**config.mk**
```make
export PLATFORM = asap7
export DESIGN_NAME = mini_alu_16bit_arbiter
export DESIGN_NICKNAME = d
export VERILOG_FILES = /design/src/rtl/mini_alu_16bit_arbiter.sv
export SDC_FILE = /design/constraint.sdc
export NUM_CORES = 1
export LEC_CHECK = 0
export BUFFER_PORTS_ARGS = -buffer_cell BUFx4_ASAP7_75t_R
export CORE_MARGIN = 2
export CORE_UTILIZATION = 46
export CORNER = BC
export CTS_CLUSTER_DIAMETER = 20
export CTS_CLUSTER_SIZE = 30
export DETAILED_ROUTE_END_ITERATION = 16
export PLACE_DENSITY = 0.69
export SLEW_MARGIN = 20
export SYNTH_ARGS = -nofsm -noshare
export SYNTH_HDL_FRONTEND = slang
export SYNTH_SLANG_ARGS = --single-unit
```
**constraint.sdc**
```tcl
# times in ps, capacitances in fF
create_clock -name clk -period 845 [get_ports clk]
set_input_delay 126.75 -clock clk [delete_from_list [all_inputs] [get_ports clk]]
set_output_delay 126.75 -clock clk [all_outputs]
set_load 0.5 [all_outputs]
```
**src/rtl/mini_alu_16bit_arbiter.sv**
```systemverilog
// mini_alu_16bit_arbiter: round-robin sharing of one add/subtract datapath between two requesters
module mini_alu_16bit_arbiter #(
  parameter int DATA_WIDTH  = 16,
  parameter int EXEC_CYCLES = 1
) (
  input  logic                  clk,
  input  logic                  rst,
  input  logic                  req0_valid,
  output logic                  req0_ready,
  input  logic                  req0_op,
  input  logic [DATA_WIDTH-1:0] req0_data0,
  input  logic [DATA_WIDTH-1:0] req0_data1,
  input  logic                  req1_valid,
  output logic                  req1_ready,
  input  logic                  req1_op,
  input  logic [DATA_WIDTH-1:0] req1_data0,
  input  logic [DATA_WIDTH-1:0] req1_data1,
  output logic                  rsp_valid,
  input  logic                  rsp_ready,
  output logic                  rsp_id,
  output logic [DATA_WIDTH-1:0] rsp_result,
  output logic                  rsp_overflow,
  output logic                  rsp_ok,
  output logic                  busy
);
  typedef enum logic [1:0] {IDLE, EXEC, RESP} state_t;
  localparam logic [3:0] CNT_INIT = 4'(EXEC_CYCLES - 1);
  state_t                r_state;
  state_t                w_next;
  logic                  r_rr_ptr;
  logic [3:0]            r_cnt;
  logic                  r_op;
  logic                  r_id;
  logic [DATA_WIDTH-1:0] r_a;
  logic [DATA_WIDTH-1:0] r_b;
  logic                  r_rsp_id;
  logic [DATA_WIDTH-1:0] r_result;
  logic                  r_overflow;
  logic                  r_ok;
  logic                  w_grant0;
  logic                  w_grant1;
  logic                  w_accept;
  logic                  w_done;
  logic                  w_lt;
  logic [DATA_WIDTH:0]   w_sum;
  logic [DATA_WIDTH-1:0] w_res;
  // rr_ptr only breaks ties; a lone valid requester always wins
  assign w_grant0     = req0_valid & (~req1_valid | ~r_rr_ptr);
  assign w_grant1     = req1_valid & (~req0_valid | r_rr_ptr);
  assign req0_ready   = (r_state == IDLE) & w_grant0;
  assign req1_ready   = (r_state == IDLE) & w_grant1;
  assign w_accept     = req0_ready | req1_ready;
  assign w_done       = (r_state == EXEC) && (r_cnt == 4'd0);
  assign w_lt         = r_a < r_b;
  assign w_sum        = {1'b0, r_a} + {1'b0, r_b};
  assign w_res        = !r_op ? w_sum[DATA_WIDTH-1:0] : w_lt ? r_b - r_a : r_a - r_b;
  assign rsp_valid    = r_state == RESP;
  assign rsp_id       = r_rsp_id;
  assign rsp_result   = r_result;
  assign rsp_overflow = r_overflow;
  assign rsp_ok       = r_ok;
  assign busy         = r_state != IDLE;
  always_comb begin
    w_next = r_state;
    w_next = r_state == IDLE ? (w_accept ? EXEC : IDLE)
           : r_state == EXEC ? (r_cnt == 4'd0 ? RESP : EXEC)
           : (rsp_ready ? IDLE : RESP);
  end
  always_ff @(posedge clk or posedge rst) begin
    if (rst) begin
      r_state    <= IDLE;
      r_rr_ptr   <= 1'b0;
      r_cnt      <= 4'd0;
      r_op       <= 1'b0;
      r_id       <= 1'b0;
      r_a        <= '0;
      r_b        <= '0;
      r_rsp_id   <= 1'b0;
      r_result   <= '0;
      r_overflow <= 1'b0;
      r_ok       <= 1'b0;
    end else begin
      r_state <= w_next;
      if (w_accept) begin
        r_op  <= req1_ready ? req1_op : req0_op;
        r_a   <= req1_ready ? req1_data0 : req0_data0;
        r_b   <= req1_ready ? req1_data1 : req0_data1;
        r_id  <= req1_ready;
        r_cnt <= CNT_INIT;
      end
      if (r_state == EXEC && r_cnt != 4'd0) r_cnt <= r_cnt - 4'd1;
      if (w_done) begin
        r_result   <= w_res;
        r_overflow <= r_op ? w_lt : w_sum[DATA_WIDTH];
        r_ok       <= ~r_op | ~w_lt;
        r_rsp_id   <= r_id;
      end
      if (rsp_valid && rsp_ready) r_rr_ptr <= ~r_rsp_id;
    end
  end
endmodule

```
* Word-level counts from Yosys, hierarchy flattened
Index checks and enable logic that the tools add are counted.
** Cells by class
- Multiplexer cells :: 13
- Equality and inequality tests :: 2
- Reduce and logical (&&, ||, !) cells :: 8
- Shift-type cells :: 0
- Div/mod/pow operators :: 0
- Bitwise gates (word level) :: 14
- Multipliers :: 0
- $lt $le $gt $ge :: 1
- Add/subtract/negate cells :: 4
** Operators with widths (number)
- $mux 16 :: 4
- $sub 16x16->16 :: 2
- $add 16x16->17 :: 1
- $lt 16x16->1 :: 1
- $mux 2 :: 4
- $mux 4 :: 2
- $not 1->1 :: 6
- $and 1x1->1 :: 4
- $logic_not 4->1 :: 1
- $or 1x1->1 :: 4
- $reduce_bool 2->1 :: 2
- $reduce_bool 4->1 :: 1
- $sub 4x1->4 const B :: 1
- $logic_and 1x1->1 :: 3
- $mux 1 :: 3
- $eq 2x1->1 const B :: 1
- $eq 2x2->1 const B :: 1
- $logic_not 2->1 :: 1
** Word-level totals
- Bits of input ports :: 71
- Flip-flop bits (word level) :: 60
- Memories kept :: 0
- Output and inout port bits :: 23
- RAM bits :: 0
- Word-level logic and storage cells :: 53
- Memory bits (read-only) :: 0
- Latch bits :: 0

* Depth between registers and ports, before layout
- Depth after elaboration :: 7
- Gate-level depth with buffers :: 12
- Gate-level depth less buffers :: 11

* Least setup slack after synthesis
OpenSTA, ideal clock, no wires.
- Kind :: input -> output
- Start :: in req1_valid
- End :: out req0_ready
- Path buffers :: 2
- Arrival time :: 193.8 ps
- Cell stages on the path :: 4
- Setup slack :: 524.5 ps
- Data required time :: 718.2 ps
- Cell sequence :: NAND2x1 AND4x1 BUFx2 BUFx2
** Between the ends
- Word-level cells in the longest chain between the ends :: 4
** Ends and longest elaborated chain
- start: declaration :: RTL line 13 : input logic req1_valid,
- $not 1->1 :: RTL line 48 : assign w_grant0 = req0_valid & (~req1_valid | ~r_rr_ptr);
- $or 1x1->1 :: RTL line 48
- $and 1x1->1 :: RTL line 48
- $and 1x1->1 :: RTL line 50 : assign req0_ready = (r_state == IDLE) & w_grant0;
- end: declaration :: RTL line 9 : output logic req0_ready,
No other way between the ends.

* Worst setup path after layout
- Start :: reg r_b[1]
- End :: reg r_result[15] (netlist: rsp_result[15])
** Between the ends
- Word-level cells in the longest chain between the ends :: 3
** Ends and longest elaborated chain
- start: declaration :: RTL line 35 : logic [DATA_WIDTH-1:0] r_b;
- start signal: assignment :: RTL line 87 : r_b <= req1_ready ? req1_data1 : req0_data1;
- $sub 16x16->16 / $lt 16x16->1 (equally long branches) :: RTL line 56, 54
- $mux 16 :: RTL line 56 : assign w_res = !r_op ? w_sum[DATA_WIDTH-1:0] : w_lt ? r_b - r_a : r_a - r_b;
- $mux 16 * :: RTL line 56
- end signal: assignment :: RTL line 93 : r_result <= w_res;
- end: declaration :: RTL line 37 : logic [DATA_WIDTH-1:0] r_result;
Mark *: on every way between the ends. The rest lies on a longest branch, timed or not.
A chain may end at the register's enable or synchronous reset.

==> flow_summary_export.csv <==
group,metric,value,unit
logic_synthesis,yosysTopAreaCell,"DFFASRHQNx1",
drt,ant_nets,0,
grt,grtUsageTotal,0.06939,
cts,clkSinkCount,60,
finish,postLayoutCoreUtil,0.5516,
hold_path,hold_path_depth,1,
hold_path,worstHoldStart,"rsp_overflow",
floorplan,die_w,17.21,um
grt,overflow,0,
floorplan,dieArea,296.3,um^2
run,maxCapViolations,0,
cts,htreeDepth,3,
finish,drive_above_1_share,0.4452,
finish,seqCellArea,22.74,um^2
logic_synthesis,synth_simple_gate_area_frac,0.2191,
logic_synthesis,synthAdderAreaFrac,0.04847,
timing,period_share,0.4509,
setup_path,critPathMaxFanout,16,
timing,clock_skew,3.146,ps
logic_synthesis,postSynthCellCount,648,
floorplan,row_count,48,
cts,cts-buffers-inserted,9,
setup_path,cp-start-kind,"flip-flop",
cts,clk_path_buf_depth,2,
setup_path,r2r_end,"rsp_result[15]",
logic_synthesis,synthXorXnorAreaFrac,0.06173,
finish,diodes,0,
setup_path,crit_arrival,415,ps
setup_path,crit_required,879,ps
cts,root_buffer,"BUFx4",
finish,areaGrowthSynthToFinish,16.81,%
finish,stdcell_area,93.81,um^2
logic_synthesis,synth_area,80.31,um^2
logic_synthesis,netlist_top_cells_area,"DFFASRHQNx1 28%, NAND2x1 8.0%, OA211x2 7.3%",
place,numPortBuffers,93,
logic_synthesis,synth_flop_cell,"DFFASRHQNx1",
hold_path,whs_endpoint,"rsp_overflow",
logic_synthesis,synth.top_cell.area_share,0.2832,
logic_synthesis,synth_warnings,1,
floorplan,coreArea,170.1,um^2
timing,hold_slack,40.05,ps
cts,clkTransAtPathRegs,17,ps
timing,hold_viol,0,
logic_synthesis,ys_ff_latch,60,
finish,multi_input_area,50.13,um^2
timing,final-max-slew-violation-count,0,
floorplan,die_y,17.21,um
grt,grt_max_degree,68,
logic_synthesis,yosysMostFrequentCell,"INVx1",
logic_synthesis,syn_avg_cell_area,0.1239,um^2
logic_synthesis,synth_comb_area_leader,"compound AO/OA/AOI/OAI gates",
cts,postCtsSetupRepairBufs,0,
logic_synthesis,synth_compound_area_frac,0.2947,
drt,drc,0,
timing,tightest_slew,212.8,ps
floorplan,ios,94,
timing,fin_crit,381.0,ps
finish,nets,844,
timing,finalSetupViolCount,0,
floorplan,start_util,0.4722,
hold_path,hold_path_class,"reg2reg",
setup_path,r2r_cells,10,
timing,rsz0062_at_grt,"no",
drt,via_count,6043,
outcome,status,"finished clean",
cts,cts_tree,"done",
drt,drt-total-wl,1.687,mm
drt,firstDrtPassIters,4,
grt,grt_pass1_wl,2.736,mm
timing,fmax,2.624,GHz
place,dp_hpwl,1.377,mm
drt,drt_iter0_drc,198,
logic_synthesis,synth.distinct_cells,40,
finish,nFillCells,984,
drt,wl_per_cell,1.937,um
timing,relSlewSlack,0.3351,
setup_path,crit_path_end_kind,"flip-flop",
cts,cts_hold_buf,0,
cts,ctsResizeCount,0,
timing,final.setup.tns,0,ps
logic_synthesis,ys_seq_area_frac,0.2832,
setup_path,critical_path_class,"reg2reg",
cts,clock_latency,47,ps
logic_synthesis,async_flop_share,1.000,
grt,first_global_vias,5368,
setup_path,r2r_slack,464,ps
place,gp_congestion,0.5675,
drt,avgViaCountPerCell,6.938,
logic_synthesis,netlist_top_cells_count,"91 x INVx1, 73 x NAND2x1, 60 x DFFASRHQNx1",
setup_path,reg2reg_from,"r_b[1]",
place,placed_cell_area,91.96,um^2
routing by layer:
metal  track usage  wire (um)
M7               0          0
M6               0          0
M3          0.1194        725
M4         0.03651        211
M2          0.1655        697
M5         0.02029         53
placed cells by master (no fill, tap or decap), types with 4 or more instances in the layout:
master and n:
AND3x1 12, OA21x2 57, AO21x1 26, INVx1 90
OA31x2 4, AOI21x1 10, AO22x1 14, OAI21x1 7
AO21x2 4, XOR2x2 9, XNOR2x1 7, NAND2x1 73
AND2x2 39, TIEHIx1 60, AND4x1 4, DFFASRHQNx1 60
OR3x1 10, OR2x2 23, OR4x1 9, AO32x1 6
XNOR2x2 11, MAJx2 25, NOR2x1 16, AO221x1 6
BUFx4 102, AOI211x1 4, OA211x2 50
worst max-delay path by stage:
stage,start,end,slack (ps),cells past startpoint
2_1_floorplan,req1_valid,req0_ready,524,4
3_3_place_gp,req0_valid,req1_ready,464,6
3_5_place_dp,req0_valid,req1_ready,461,6
4_1_cts,req0_valid,req1_ready,461,6
5_1_grt,r_b[1],rsp_result[15],455,10
6_report,r_b[1],rsp_result[15],464,10
metrics by stage:
stage                     worst slack [ps]  std cells
final                                464.0        871
after detailed placement             461.5        855
after global placement               464.0        855
after floorplan                      524.5        707
after CTS                            461.2        871
after global routing                 454.6        871
critical path: stages (launching register included):
cell	delay, ps
DFFASRHQNx1	57
INVx1	32
FAx1	34
MAJx2	23
OA211x2	23
AO21x2	22
AOI211x1	65
OA211x2	59
AO221x1	25
XNOR2x1	10
OA21x2	16
sequential cells by signal, indices dropped and copies added (netlist names):
signal,count
r_state,2
rsp_ok,1
rsp_overflow,1
r_id,1
r_rr_ptr,1
rsp_result,16
r_cnt,4
r_a,16
r_op,1
rsp_id,1
r_b,16
cell families (layout without fill, tap and decap cells):
kind of cell,count (synthesis),after routing
other cells,1,60
flops,60,60
buf+inv,134,202
fa+ha+maj,28,28
xor+xnor,30,30
simple gates,194,194
compound gates,201,201
area by class of cell:
cell class | count | share of cell area
Multi-Input combinational cell | 453 | 0.5343
Sequential cell | 60 | 0.2425
Timing Repair Buffer | 95 | 0.1030
Inverter | 91 | 0.04259
Tap cell | 96 | 0.02984
Tie cell | 60 | 0.02798
Clock buffer | 12 | 0.01601
Clock inverter | 4 | 0.003730
Power is left out: the tool's default activity adds up to more than one toggle a clock period on the data nets, which glitch-free logic cannot reach.
